$ cat src/rtl/spi_pkg.sv
// Shared definitions for the SPI master serial engine: FSM states, default
// sizing and the fixed bus mode (mode 0).
package spi_pkg;

   typedef enum logic [1:0] {
      IDLE  = 2'd0,
      SHIFT = 2'd1,
      DONE  = 2'd2
   } spi_state_e;

   localparam int W_SPI_DATA          = 32;
   localparam int SPI_CLK_DIV_DEFAULT = 4;

   // Mode is fixed; these only record the bus polarity/phase the engine implements.
   localparam logic CPOL = 1'b0;
   localparam logic CPHA = 1'b0;

endpackage

$ cat src/rtl/spi_clk_div.sv
// SCLK generator: toggles sclk every CLK_DIV enabled clk cycles and flags the
// edge it is about to make with a one-cycle rise/fall strobe.
module spi_clk_div
   import spi_pkg::*;
#(
   parameter int CLK_DIV = SPI_CLK_DIV_DEFAULT
) (
   input  logic clk,
   input  logic rst,
   input  logic en,
   output logic sclk,
   output logic rise_stb,
   output logic fall_stb
);

   localparam int CW = (CLK_DIV > 1) ? $clog2(CLK_DIV) : 1;

   if (CLK_DIV < 1) begin : g_bad_div
      $error("spi_clk_div: CLK_DIV must be >= 1");
   end

   logic [CW-1:0] cnt_q, cnt_d;
   logic          sclk_q, sclk_d;
   logic          tc;

   // Strobes coincide with the clk edge on which sclk_q actually toggles.
   assign tc       = en && (cnt_q == CW'(CLK_DIV - 1));
   assign rise_stb = tc && !sclk_q;
   assign fall_stb = tc && sclk_q;
   assign sclk     = sclk_q;

   always_comb begin
      cnt_d  = '0;
      sclk_d = CPOL;
      if (en) begin
         cnt_d  = tc ? '0 : cnt_q + CW'(1);
         sclk_d = tc ? ~sclk_q : sclk_q;
      end
   end

   always_ff @(posedge clk or posedge rst) begin
      if (rst) begin
         cnt_q  <= '0;
         sclk_q <= CPOL;
      end else begin
         cnt_q  <= cnt_d;
         sclk_q <= sclk_d;
      end
   end

endmodule

$ cat src/rtl/spi_master_xfer.sv
// SPI mode-0 master: accepts a word on a valid/ready handshake, shifts it out
// MSB-first while sampling MISO, and returns the received word with a pulse.
module spi_master_xfer
   import spi_pkg::*;
#(
   parameter int W_DATA  = W_SPI_DATA,
   parameter int CLK_DIV = SPI_CLK_DIV_DEFAULT
) (
   input  logic              clk,
   input  logic              rst,
   input  logic [W_DATA-1:0] tx_data,
   input  logic              tx_valid,
   output logic              tx_ready,
   output logic [W_DATA-1:0] rx_data,
   output logic              rx_valid,
   output logic              busy,
   output logic              sclk,
   output logic              mosi,
   input  logic              miso,
   output logic              cs_n
);

   localparam int BW = (W_DATA > 1) ? $clog2(W_DATA) : 1;

   if (W_DATA < 2) begin : g_bad_width
      $error("spi_master_xfer: W_DATA must be >= 2");
   end
   if (CPOL != 1'b0 || CPHA != 1'b0) begin : g_bad_mode
      $error("spi_master_xfer: only SPI mode 0 is implemented");
   end

   spi_state_e        state_q, state_d;
   logic [W_DATA-1:0] tx_sr_q, tx_sr_d;
   logic [W_DATA-1:0] rx_sr_q, rx_sr_d;
   logic [W_DATA-1:0] rx_data_q, rx_data_d;
   logic [BW-1:0]     bit_q, bit_d;
   logic              mosi_q, mosi_d;
   logic              rx_valid_q, rx_valid_d;
   logic              tx_ready_q, tx_ready_d;
   logic              busy_q, busy_d;
   logic              cs_n_q, cs_n_d;
   logic              div_en, rise_stb, fall_stb;

   assign div_en = (state_q == SHIFT);

   spi_clk_div #(
      .CLK_DIV (CLK_DIV)
   ) u_clk_div (
      .clk      (clk),
      .rst      (rst),
      .en       (div_en),
      .sclk     (sclk),
      .rise_stb (rise_stb),
      .fall_stb (fall_stb)
   );

   always_comb begin
      state_d    = state_q;
      tx_sr_d    = tx_sr_q;
      rx_sr_d    = rx_sr_q;
      rx_data_d  = rx_data_q;
      bit_d      = bit_q;
      mosi_d     = mosi_q;
      rx_valid_d = 1'b0;
      unique case (state_q)
         IDLE: begin
            if (tx_valid) begin
               tx_sr_d = tx_data;
               mosi_d  = tx_data[W_DATA-1];
               bit_d   = '0;
               state_d = SHIFT;
            end
         end
         SHIFT: begin
            if (rise_stb) begin
               rx_sr_d = {rx_sr_q[W_DATA-2:0], miso};
            end
            // bit_q indexes the bit on the wire; its falling edge closes that bit.
            if (fall_stb) begin
               if (bit_q == BW'(W_DATA - 1)) begin
                  rx_data_d  = rx_sr_q;
                  rx_valid_d = 1'b1;
                  mosi_d     = 1'b0;
                  bit_d      = '0;
                  state_d    = DONE;
               end else begin
                  tx_sr_d = tx_sr_q << 1;
                  mosi_d  = tx_sr_d[W_DATA-1];
                  bit_d   = bit_q + BW'(1);
               end
            end
         end
         DONE:    state_d = IDLE;
         default: state_d = IDLE;
      endcase
      // Status outputs are registered copies of the upcoming state.
      tx_ready_d = (state_d == IDLE);
      busy_d     = (state_d != IDLE);
      cs_n_d     = (state_d != SHIFT);
   end

   always_ff @(posedge clk or posedge rst) begin
      if (rst) begin
         state_q    <= IDLE;
         tx_sr_q    <= '0;
         rx_sr_q    <= '0;
         rx_data_q  <= '0;
         bit_q      <= '0;
         mosi_q     <= 1'b0;
         rx_valid_q <= 1'b0;
         tx_ready_q <= 1'b1;
         busy_q     <= 1'b0;
         cs_n_q     <= 1'b1;
      end else begin
         state_q    <= state_d;
         tx_sr_q    <= tx_sr_d;
         rx_sr_q    <= rx_sr_d;
         rx_data_q  <= rx_data_d;
         bit_q      <= bit_d;
         mosi_q     <= mosi_d;
         rx_valid_q <= rx_valid_d;
         tx_ready_q <= tx_ready_d;
         busy_q     <= busy_d;
         cs_n_q     <= cs_n_d;
      end
   end

   assign tx_ready = tx_ready_q;
   assign rx_data  = rx_data_q;
   assign rx_valid = rx_valid_q;
   assign busy     = busy_q;
   assign mosi     = mosi_q;
   assign cs_n     = cs_n_q;

endmodule

$ cat config.mk
export PLATFORM = ihp-sg13g2
export DESIGN_NAME = spi_master_xfer
export DESIGN_NICKNAME = d
export VERILOG_FILES = /design/src/rtl/spi_pkg.sv /design/src/rtl/spi_clk_div.sv /design/src/rtl/spi_master_xfer.sv
export SDC_FILE = /design/constraint.sdc
export NUM_CORES = 1
export LEC_CHECK = 0
export BUFFER_PORTS_ARGS = -buffer_cell sg13g2_buf_2
export CAP_MARGIN = 20
export CORE_MARGIN = 30
export CORE_UTILIZATION = 45
export DETAILED_ROUTE_END_ITERATION = 7
export PLACE_DENSITY = 0.7
export SLEW_MARGIN = 20
export SYNTH_ARGS = -nofsm -noshare
export SYNTH_HDL_FRONTEND = slang
export SYNTH_SLANG_ARGS = --single-unit
$ cat constraint.sdc
create_clock -name clk -period 2.4 [get_ports clk]
set_clock_uncertainty 0.2 [all_clocks]
set_input_delay 0.36 -clock clk [delete_from_list [all_inputs] [get_ports clk]]
set_output_delay 0.36 -clock clk [all_outputs]
set_load 0.01 [all_outputs]
## Yosys cells after proc, flatten, opt, wreduce, memory -nomap -nowiden

Cells that the tools add are included.

| word-level totals | value |
|---|---|
| bits in registers | 110 |
| bits of input ports | 36 |
| logic and storage cells | 58 |

| cells by class | value |
|---|---|
| add/sub/neg operators | 2 |
| equal/unequal tests | 8 |
| multiplexer cells | 23 |
| bitwise operators | 1 |
| reduce and logical (&&, ||, !) cells | 12 |

Operators by type and width:

| cell | count |
|---|---|
| 31-bit 2-to-1 mux | 3 |
| 31-bit one-hot mux with 2 select lines | 1 |
| 5-bit 2-to-1 mux | 3 |
| 2-bit 2-to-1 mux | 5 |
| 5-bit one-hot mux with 2 select lines | 1 |
| 1-bit 2-to-1 mux | 8 |
| 2-bit != test (second input constant) | 4 |
| 3-bit AND reduction | 2 |
| 5-bit by 1-bit adder with 5-bit output (second input constant) | 1 |
| 5-bit == test (second input constant) | 1 |
| 2-bit zero test | 2 |
| 2-bit one-hot mux with 2 select lines | 1 |
| 4-bit AND reduction | 1 |
| 2-bit nonzero test | 2 |
| 1-bit logical AND | 3 |
| 2-bit by 1-bit adder with 2-bit output (second input constant) | 1 |
| 2-bit by 1-bit == test with 1-bit output (second input constant) | 1 |
| 2-bit == test (second input constant) | 1 |
| 2-bit by 1-bit != test with 1-bit output (second input constant) | 1 |
| 1-bit one-hot mux with 2 select lines | 1 |
| 2-bit AND reduction | 1 |
| 1-bit zero test | 1 |
| 1-bit NOT | 1 |

## Logic depth before layout (Yosys ltp)

Gate-level depths: netlist (run 1).

| depth | value |
|---|---|
| depth in word-level cells | 6 |
| gate-level depth with buffers | 6 |
| gate-level depth less buffers | 4 |

## Hierarchy

From an unflattened synthesis (run 1), not the netlist that was laid out.

| unflattened totals | value |
|---|---|
| cells, all modules | 307 |
| area total of the unflattened synthesis | 8377.0 um^2 |

Modules (own cells, without submodules):

| module | times used | cells each | area an instance (um^2) |
|---|---|---|---|
| spi_master_xfer | 1 | 292 | 8115.7 |
| spi_clk_div | 1 | 15 | 261.3 |

## Worst setup path before layout (run 1)

Ideal clock, no wire load.

| timing | value |
|---|---|
| kind | reg-to-reg |
| start point | register, netlist name rx_valid |
| end point | register tx_sr_q[19] |
| library setup time | 0.122 ns |
| arrival time | 0.943 ns |
| setup slack | 1.135 ns |
| cell stages (with the launch flop) | 6 |
| period minus slack after synthesis | 1.265 ns |
| cells stage by stage | dfrbpq_1 > nand2b_1 > buf_2 > buf_2 > mux2_1 > mux2_1 |

RTL lines:

| element | RTL line | RTL |
|---|---|---|
| end signal, assigned | spi_master_xfer.sv:116 | `tx_sr_q <= tx_sr_d;` |
| end, declared | spi_master_xfer.sv:33 | `logic [W_DATA-1:0] tx_sr_q, tx_sr_d;` |

## Worst setup path in the final report (run 1)

| timing | value |
|---|---|
| start point | register bit_q[0] |
| end point | register tx_sr_q[19] |

| between the ends | value |
|---|---|
| longest elaborated chain between the ends | 3 |

RTL lines:

| element | RTL line | RTL |
|---|---|---|
| start, declared | spi_master_xfer.sv:36 | `logic [BW-1:0] bit_q, bit_d;` |
| start signal, assigned | spi_master_xfer.sv:119 | `bit_q <= bit_d;` |
| 5-bit == test | spi_master_xfer.sv:80 | `if (bit_q == BW'(W_DATA - 1)) begin` |
| 2-bit != test (no line) | -- |  |
| 4-bit AND reduction (no line) | -- |  |

No other way between the ends.
A chain may end at the register's enable or synchronous reset.

==> metrics, run 1 <==
Max Used Layer=Metal4; Rel. slew slack=0.8256; pwr/cell area=492.0 mW/mm²; htree depth=4; Root Driver=buf_4; CP peak stage delay=370 ps; post-synthesis mux area share=0.2667; Reg-to-Reg Start=bit_q[0]$_DFFE_PP0P_; Rows=36; Hold Crit Class=input port to flip-flop; DRT Wirelength=12.73 mm; post-synthesis cell count=about 300; highest net fanout along the worst path=8; vias per cell=6.002; largest family of logic cells by synthesized area=multiplexers; area delta synth->final=11.76%; crit path time final=~1700 ps; post-route setup slack=between 600 and 700 ps; post-route insts no fill=416; VDD IR max=4.167 mV; run status=finished with violations; pre-CTS setup slack=around 580 ps; Syn. warnings=1; Worst R2R Path Depth=5; ANT cells=0; Sink Count=109; max-slew violation count=0; XOR/XNOR Fraction of Synth Area=0.003433; Metal3 wire len=5.509 mm; CTS tree=done; element type at the critical path start=flip-flop; final antenna-violating net count=0; PortBufs=between 70 and 80; Die Wd=197.1 µm; GRT Resource Usage Total=0.04574; hpwl dp=between 9 and 10 mm; unrepaired setup endpoints after global routing=false; Worst Setup SP=bit_q[0]$_DFFE_PP0P_; class of the most critical setup path=flip-flop to flip-flop; Die Y=197.1 µm; RR Endpoint=tx_sr_q[19]$_DFFE_PP0P_; Pleak=633.8 nW; Inserted Clock Buffers=17; Slowest-stage cell, CP=o21ai_1; initial antenna violation count=0; dominant synthesized flop cell=dfrbpq_1; total grt overflow=0; fraction of layout cells with a size suffix above 1=0.2404; Worst Path Required=about 2400 ps; post-synth cell types=28; crit path cell chain=and4_1, nand2_2, o21ai_1, buf_1, mux2_1; Peak Freq=~0.57 GHz; global placer's final weighted congestion=0.5056; DRC=0; Reg clk slew, reported paths=40 ps; vias in the first global route=2879; critical path endpoint=tx_sr_q[19]$_DFFE_PP0P_; I/O Pins=74; WL/cell=between 30 and 40 µm; register area share after synthesis=0.6315; DRT Pass-1 Iters=4; placed insts=395; final hold vios=0; Compound-Gate Fraction of Synth Area=0.01824; Clock Path Buffers=2; Clock Latency Late Sink=340 ps; pins over their fanout limit=1; Final Setup Violations=0; worst-margin pin slew=about 440 ps; Avg Cell Area, Syn=roughly 28 µm²; Synth area leaders=dfrbpq_1 63%, mux2_1 26%, buf_8 2.0%; core box area=0.01862 mm²; global-route wire length before repair=19.94 mm; WP data arrival=1760 ps; wire length on Metal4=48 µm; number of DRC markers in iteration 0=79; largest area contributor in the netlist=dfrbpq_1; largest net degree at the start of global routing=17; Synth Cell Area=around 0.0085 mm²; Period Utilization, post-route=0.7247; simple-gate share of the synthesized area=0.03433; Synth Register Bits=109; # resized after CTS=0; max cap viols=0; Synth top area share=0.6315; Mapped Nets=339; die area=a little under 0.04 mm²; Final #Nets=451; Setup TNS=0 ps; Starting Density=0.4542; failing checks=max-fanout violations; DRT Metal2 WL=7.175 mm; reg-to-reg slack, setup=660 ps; via count=around 2500; Tapcells=0; CP endpoint kind=flip-flop
-- metrics by stage --
step | power (mW) | area (µm²) | hold slack (ps) | utilization
5_1_grt | 4.842 | 9449 | 24.03 | 0.5076
4_1_cts | 4.698 | 9449 | 13.54 | 0.5076
3_3_place_gp | 3.746 | 9025 | 93.37 | 0.4848
3_5_place_dp | 3.776 | 9025 | 96.01 | 0.4848
2_1_floorplan | 3.659 | 8457 | 82.77 | -
6_report | 4.649 | 9449 | 29.10 | 0.5076
-- cells in the final DEF (no fill, tap or decap), types with 2 or more instances in the layout --
master    instances
nand4_1           2
xnor2_1           2
buf_2            76
buf_8            16
buf_1            32
a21oi_1           4
or3_1             2
mux2_2            3
and2_1            2
nor2_1            7
nand2b_1          2
o21ai_1           9
nand2_1           5
a21o_1            2
mux2_1          121
inv_1             8
nand3b_1          2
dfrbpq_1        109
-- flip-flops by register name, indices dropped and copies added, names as in the netlist --
| register | count |
|---|---|
| bit_q | 5 |
| busy | 1 |
| cs_n | 1 |
| mosi | 1 |
| rx_data | 32 |
| rx_sr_q | 32 |
| rx_valid | 1 |
| state_q | 1 |
| tx_ready | 1 |
| tx_sr_q | 31 |
| u_clk_div.cnt_q | 2 |
| u_clk_div.sclk | 1 |
-- critical path, delay by kind of cell, from the launching register on --
family	cells	cell delay, ps
AOI/OAI and AO/OA	1	370
DFF	1	240
muxes	1	210
buffers and inverters	1	300
and+or+nand+nor	2	300
-- metal layers --
metal,vias to the layer above,GRT usage
Metal3,16,0.07255
Metal2,1092,0.1150
Metal1,1389,-
Metal5,-,0
Metal4,0,0
-- power by group --
group	internal (mW)	switching [mW]	total, mW
logic	0.438	0.231	0.669
clock network	0.507	0.409	0.916
registers	2.93	0.137	3.06
-- Yosys cell counts (2+ instances only) --
library cell	instances
or3_1	2
nand2_1	5
and2_1	2
buf_2	5
nand3b_1	2
a21oi_1	4
buf_8	7
inv_1	6
a21o_1	2
mux2_2	3
o21ai_1	9
nand2b_1	2
buf_16	3
nor2_1	7
dfrbpq_1	109
mux2_1	121
xnor2_1	2
nand4_1	2
-- layout make-up --
type,count,area [µm²]
fillers,999,9166
multi-input cells,172,2729
repair buffers,109,938.0
inverters,6,34.47
clock buffers,17,391.9
flip-flops and latches,109,5340
clock inverters,3,16.33
-- cell families after synthesis --
kind of cell / Yosys count
xor gates and xnor gates: 2
AOI/OAI and AO/OA: 16
buffers and inverters: 22
DFF: 109
and+or+nand+nor: 30
muxes: 124
-- how the worst min path moves through the flow --
stage / from / endpoint / cells after the start
6_report: tx_valid / state_q[0]$_DFF_PP0_ / 3
5_1_grt: tx_valid / busy$_DFF_PP0_ / 3
4_1_cts: tx_valid / state_q[0]$_DFF_PP0_ / 3
3_5_place_dp: mosi$_DFFE_PP0P_ / mosi$_DFFE_PP0P_ / 2
3_3_place_gp: mosi$_DFFE_PP0P_ / mosi$_DFFE_PP0P_ / 2
2_1_floorplan: u_clk_div.cnt_q[0]$_DFF_PP0_ / u_clk_div.cnt_q[0]$_DFF_PP0_ / 1
-- what timing repair did --
action | in CTS | in global routing
hold buffers | 1 | 0
setup buffers | 0 | 0
hold endpoints to repair | 1 | 0
Note: power is estimated with default switching activity, not from simulation.
==> run 2, diff against run 1 <==
clock period = 1.4 ns   (was 2.4 ns; I/O delays follow)
==> run 2 against run 1 <==
  * The flow still finishes with violations (max-fanout violations)
  * Maximum frequency is 27% higher
  * Power is 76% higher
  * First-iteration DRC count down 10%
  * Clock-buffer cell count is the same
  * Global-route usage up 0.19 points
  * Critical path depth rose by 1
  * Register-to-register slack worse by 630 ps
  * Design area increased by 9.6%
  * Clock power up 71%
  * Utilization up 4.9 points
  * Routed wire length is 7.2% higher
  * Non-clock buffer count is 53 higher
  * Critical path type unchanged
==> metrics, run 2 (synthesized netlist as in run 1, its figures left out) <==
Clock Path Buffers=2; cell area after layout=0.01035 mm²; DRT Metal2 WL=7.887 mm; Starting Density=0.4542; CP endpoint kind=flip-flop; GRT Resource Usage Total=0.04768; pre-CTS setup slack=14.97 ps; global placer's final weighted congestion=between 0.5 and 0.6; Period Utilization, post-route=0.9807; Root Driver=buf_4; PnR Total Power=approximately 8 mW; post-route insts no fill=469; internal power=6.786 mW; pwr/cell area=789.4 mW/mm²; register share of total power=0.642; filler instances=936; Rows=36; via count=2678; CTS tree=done; area delta synth->final=22.45%; PortBufs=73; Net Sw Frac=0.1697; VDD IR max=8.220 mV; Clock Latency Late Sink=around 330 ps; worst-margin pin slew=188.8 ps; DRC=0; wire length on Metal4=51 µm; max-slew violation count=0; Rel. slew slack=0.9247; DRT Pass-1 Iters=4; max cap viols=0; die area=roughly 0.039 mm²; Die Y=197.1 µm; WL/cell=just under 30 µm; Peak Freq=0.7284 GHz; Hold Crit Class=flip-flop to flip-flop; vias per cell=5.710; ANT cells=0; placed insts=409; worst hold slack=roughly 100 ps; Logic pwr share=0.166; Pleak=599.3 nW; failing checks=max-fanout violations; post-layout util=0.5561; DRT Wirelength=around 14 mm; post-route setup slack=27.04 ps; highest net fanout along the worst path=7; run status=finished with violations; Sw Pwr=1.387 mW; total grt overflow=0; crit path time final=roughly 1400 ps; Inserted Clock Buffers=17; Setup TNS=0 ps; most common cell after layout, fill and taps aside=mux2_1; core box area=0.01862 mm²; fraction of layout cells with a size suffix above 1=0.2729; I/O Pins=74; Sink Count=109; Tapcells=0; vias in the first global route=2961; Metal3 wire len=5.712 mm; unrepaired setup endpoints after global routing=true; WP data arrival=approximately 1400 ps; Worst Path Required=1410 ps; hpwl dp=10.31 mm; global-route wire length before repair=20.71 mm; Reg clk slew, reported paths=40 ps; pins over their fanout limit=1; element type at the critical path start=flip-flop; Final Setup Violations=0; number of DRC markers in iteration 0=71; clock network power share=0.192; class of the most critical setup path=flip-flop to flip-flop; commonest cells after routing, fill and taps aside=121 x mux2_1, 108 x dfrbpq_1, 87 x buf_2, 35 x dlygate4sd3_1, 27 x buf_1; initial antenna violation count=0; final hold vios=0; final antenna-violating net count=0; DP Area=0.009304 mm²; Die Wd=around 200 µm; Final #Nets=504; Max Used Layer=Metal4; largest net degree at the start of global routing=17; htree depth=4
run 2: cell types whose count changed in the layout (fill, tap and decap cells not counted), sizes merged:
cell	previous run	this run
dlygate4sd3	1	35
buf	125	144
run 2: critical path: stages, from the launching register on:
cell and delay [ps]:
dfrbpq_1 210, and4_1 180, nand2_2 90, o21ai_1 160, buf_8 130, buf_4 110, mux2_1 180
run 2: cell type report:
cell class | instances | area [µm²] | area share
sequential | 109 | 5342 | 0.5159
clock buffer | 17 | 391.9 | 0.03785
timing repair buffer | 162 | 1827 | 0.1765
clock inverter | 3 | 16.33 | 0.001577
multi-input combinational | 172 | 2738 | 0.2645
inverter | 6 | 38.10 | 0.003680
run 2: final timing paths:
path	to	from	slack (ps)	cells past startpoint
min	mosi$_DFFE_PP0P_	mosi$_DFFE_PP0P_	100	2
min reg2reg	mosi$_DFFE_PP0P_	mosi$_DFFE_PP0P_	100	2
max reg2reg	tx_sr_q[27]$_DFFE_PP0P_	bit_q[2]$_DFFE_PP0P_	30	6
max	tx_sr_q[27]$_DFFE_PP0P_	bit_q[2]$_DFFE_PP0P_	30	6
max in group asynchronous	rx_sr_q[27]$_DFFE_PP0P_	rst	280	5
min in group asynchronous	rx_data[1]$_DFFE_PP0P_	rst	390	4
run 2: power groups by stage:
stage	clock, mW	sequential (mW)	combinational, mW
floorplan	0	5.23	1.04
global placement	0	5.28	1.23
detailed placement	0	5.29	1.27
CTS	1.62	5.25	1.33
global route	1.73	5.29	1.46
finish	1.57	5.25	1.36
run 2: layer usage:
| metal | vias to the layer above | global-route usage |
|---|---|---|
| Metal1 | 1497 | - |
| Metal2 | 1171 | 0.1246 |
| Metal3 | 10 | 0.07193 |
| Metal4 | 0 | 0 |
| Metal5 | - | 0 |
run 2: what timing repair did:
item,4_1_cts,5_1_grt
endpoints found under the hold margin,40,0
hold buffers,35,0
resized for setup,1,7
setup buffers,0,5
endpoints found under the setup margin,3,28
pin swaps,0,4
==> run 3, diff against run 2 <==
==> constraint.sdc (replaced) <==
create_clock -name clk -period 1.4 [get_ports clk]
set_clock_uncertainty 0.2 [all_clocks]
set_input_delay 0.14 -clock clk [delete_from_list [all_inputs] [get_ports clk]]
set_output_delay 0.14 -clock clk [all_outputs]
set_load 0.01 [all_outputs]
==> run 3 against run 2 <==
  * Combinational power is essentially flat
  * Die area is the same
  * The run still ends with max-fanout violations unresolved
  * First-iteration DRC count up 86%
  * Power down 0.31%
  * Critical path depth did not move
  * Routed wire length is 0.71% lower
  * Sequential cell count stayed put
  * Critical endpoint is now rx_data[18]$_DFFE_PP0P_
  * Largest cell class unchanged
  * Final cell count shrank 0.43%
  * Critical path type unchanged
  * Register-to-register slack improved by 30 ps
  * Via count up 1.9%
  * Clock power about the same
==> metrics, run 3 (synthesized netlist as in run 1, its figures left out) <==
DRT Wirelength=13.55 mm; crit path time final=1347 ps; global placer's final weighted congestion=0.5040; Period Utilization, post-route=0.9619; DRC=0; Final Setup Violations=0; worst hold slack=just over 100 ps; max cap viols=0; failing checks=max-fanout violations; via count=2728; global-route wire length before repair=21.09 mm; cell area after layout=0.01036 mm²; Tapcells=0; Clock Latency Late Sink=340 ps; CP peak stage delay=210 ps; Die Y=197.1 µm; Sink Count=about 110; Worst Path Required=1420 ps; Reg clk slew, reported paths=40 ps; Clock Path Buffers=2; Die Wd=197.1 µm; WL/cell=a little under 30 µm; DP Area=0.009337 mm²; pwr/cell area=about 800 mW/mm²; Inserted Clock Buffers=17; element type at the critical path start=flip-flop; vias per cell=5.842; Buffers & Inverters on Critical Path=2; worst-margin pin slew=roughly 210 ps; largest net degree at the start of global routing=17; Hold Crit Class=flip-flop to flip-flop; worst hold path cell count=2; class of the most critical setup path=flip-flop to flip-flop; ANT cells=0; htree depth=4; core box area=0.01862 mm²; VDD IR max=between 7 and 8 mV; PortBufs=73; I/O Pins=74; PnR Total Power=8.148 mW; run status=finished with violations; initial antenna violation count=0; die area=0.03884 mm²; WP data arrival=about 1400 ps; hold_sp=mosi$_DFFE_PP0P_; CP endpoint kind=flip-flop; final antenna-violating net count=0; crit path cell chain=nor2b_2, nand4_1, or2_2, buf_8, buf_4, mux2_1; max-slew violation count=0; Pleak=around 600 nW; Final #Nets=502; vias in the first global route=3095; Reg-to-Reg Start=state_q[0]$_DFF_PP0_; fraction of layout cells with a size suffix above 1=0.2762; commonest cells after routing, fill and taps aside=121 x mux2_1, 106 x dfrbpq_1, 87 x buf_2, 35 x dlygate4sd3_1, 26 x buf_1; Peak Freq=approximately 0.74 GHz; most common cell after layout, fill and taps aside=mux2_1; total grt overflow=0; RR Endpoint=rx_data[18]$_DFFE_PP0P_; Slowest-stage cell, CP=dfrbpq_1; Rel. slew slack=0.9149; GRT Resource Usage Total=0.04838; Setup TNS=0 ps; area delta synth->final=22.49%; pins over their fanout limit=1; CTS tree=done; Worst R2R Path Depth=6; Root Driver=buf_4; highest net fanout along the worst path=7; cell family with most CP delay=simple AND/OR/NAND/NOR gates; Starting Density=0.4542; final hold vios=0; hpwl dp=10.37 mm; WHS Endpoint=mosi$_DFFE_PP0P_; number of DRC markers in iteration 0=132; DRT Pass-1 Iters=4; Rows=36; reg-to-reg slack, setup=between 50 and 60 ps
run 3: stage by stage:
step	setup WS, ps	util	std cells
6_report	53.36	0.5563	467
4_1_cts	6.741	0.5542	464
5_1_grt	-10.92	0.5563	467
2_1_floorplan	134.8	-	303
3_3_place_gp	53.00	0.5016	409
3_5_place_dp	3.567	0.5016	409
run 3: repair_timing:
| item | 4_1_cts | 5_1_grt |
|---|---|---|
| endpoints found under the setup margin | 0 | 46 |
| setup buffers | 0 | 3 |
| resized for setup | 0 | 8 |
| endpoints found under the hold margin | 57 | 0 |
| hold buffers | 35 | 0 |
run 3: cell type report:
| class | count | area (µm²) |
|---|---|---|
| timing repair buffer | 160 | 1827 |
| inverter | 6 | 38.10 |
| clock buffer | 17 | 391.9 |
| sequential | 109 | 5345 |
| clock inverter | 3 | 16.33 |
| multi-input combinational | 172 | 2738 |
| fill | 934 | 8259 |
run 3: power breakdown:
group / internal, mW / switching (mW) / total (mW)
sequential: 5.02 / 0.231 / 5.25
combinational: 0.893 / 0.433 / 1.33
clock: 0.869 / 0.702 / 1.57
total: 6.78 / 1.37 / 8.15
run 3: worst register-to-register path, stage by stage (launching register included):
cell,delay [ps]
dfrbpq_1,210
nor2b_2,130
nand4_1,160
or2_2,210
buf_8,110
buf_4,90
mux2_1,130
run 3: worst max-delay path by stage:
| stage | from | to | slack [ps] | depth (start not counted) |
|---|---|---|---|---|
| floorplan | rx_valid$_DFF_PP0_ | tx_sr_q[19]$_DFFE_PP0P_ | 130 | 5 |
| global placement | bit_q[2]$_DFFE_PP0P_ | tx_sr_q[13]$_DFFE_PP0P_ | 50 | 6 |
| detailed placement | bit_q[2]$_DFFE_PP0P_ | tx_sr_q[12]$_DFFE_PP0P_ | 4 | 6 |
| CTS | bit_q[2]$_DFFE_PP0P_ | tx_sr_q[12]$_DFFE_PP0P_ | 7 | 6 |
| global route | state_q[0]$_DFF_PP0_ | rx_data[20]$_DFFE_PP0P_ | -10 | 6 |
| finish | state_q[0]$_DFF_PP0_ | rx_data[18]$_DFFE_PP0P_ | 50 | 6 |
run 3: per-layer routing:
metal   wire length (µm)  track usage  vias up
Metal3              5765      0.07619       27
Metal2              7612       0.1223     1201
Metal1                 -            -     1500
Metal4               175            0        0
Metal5                 0            0        -
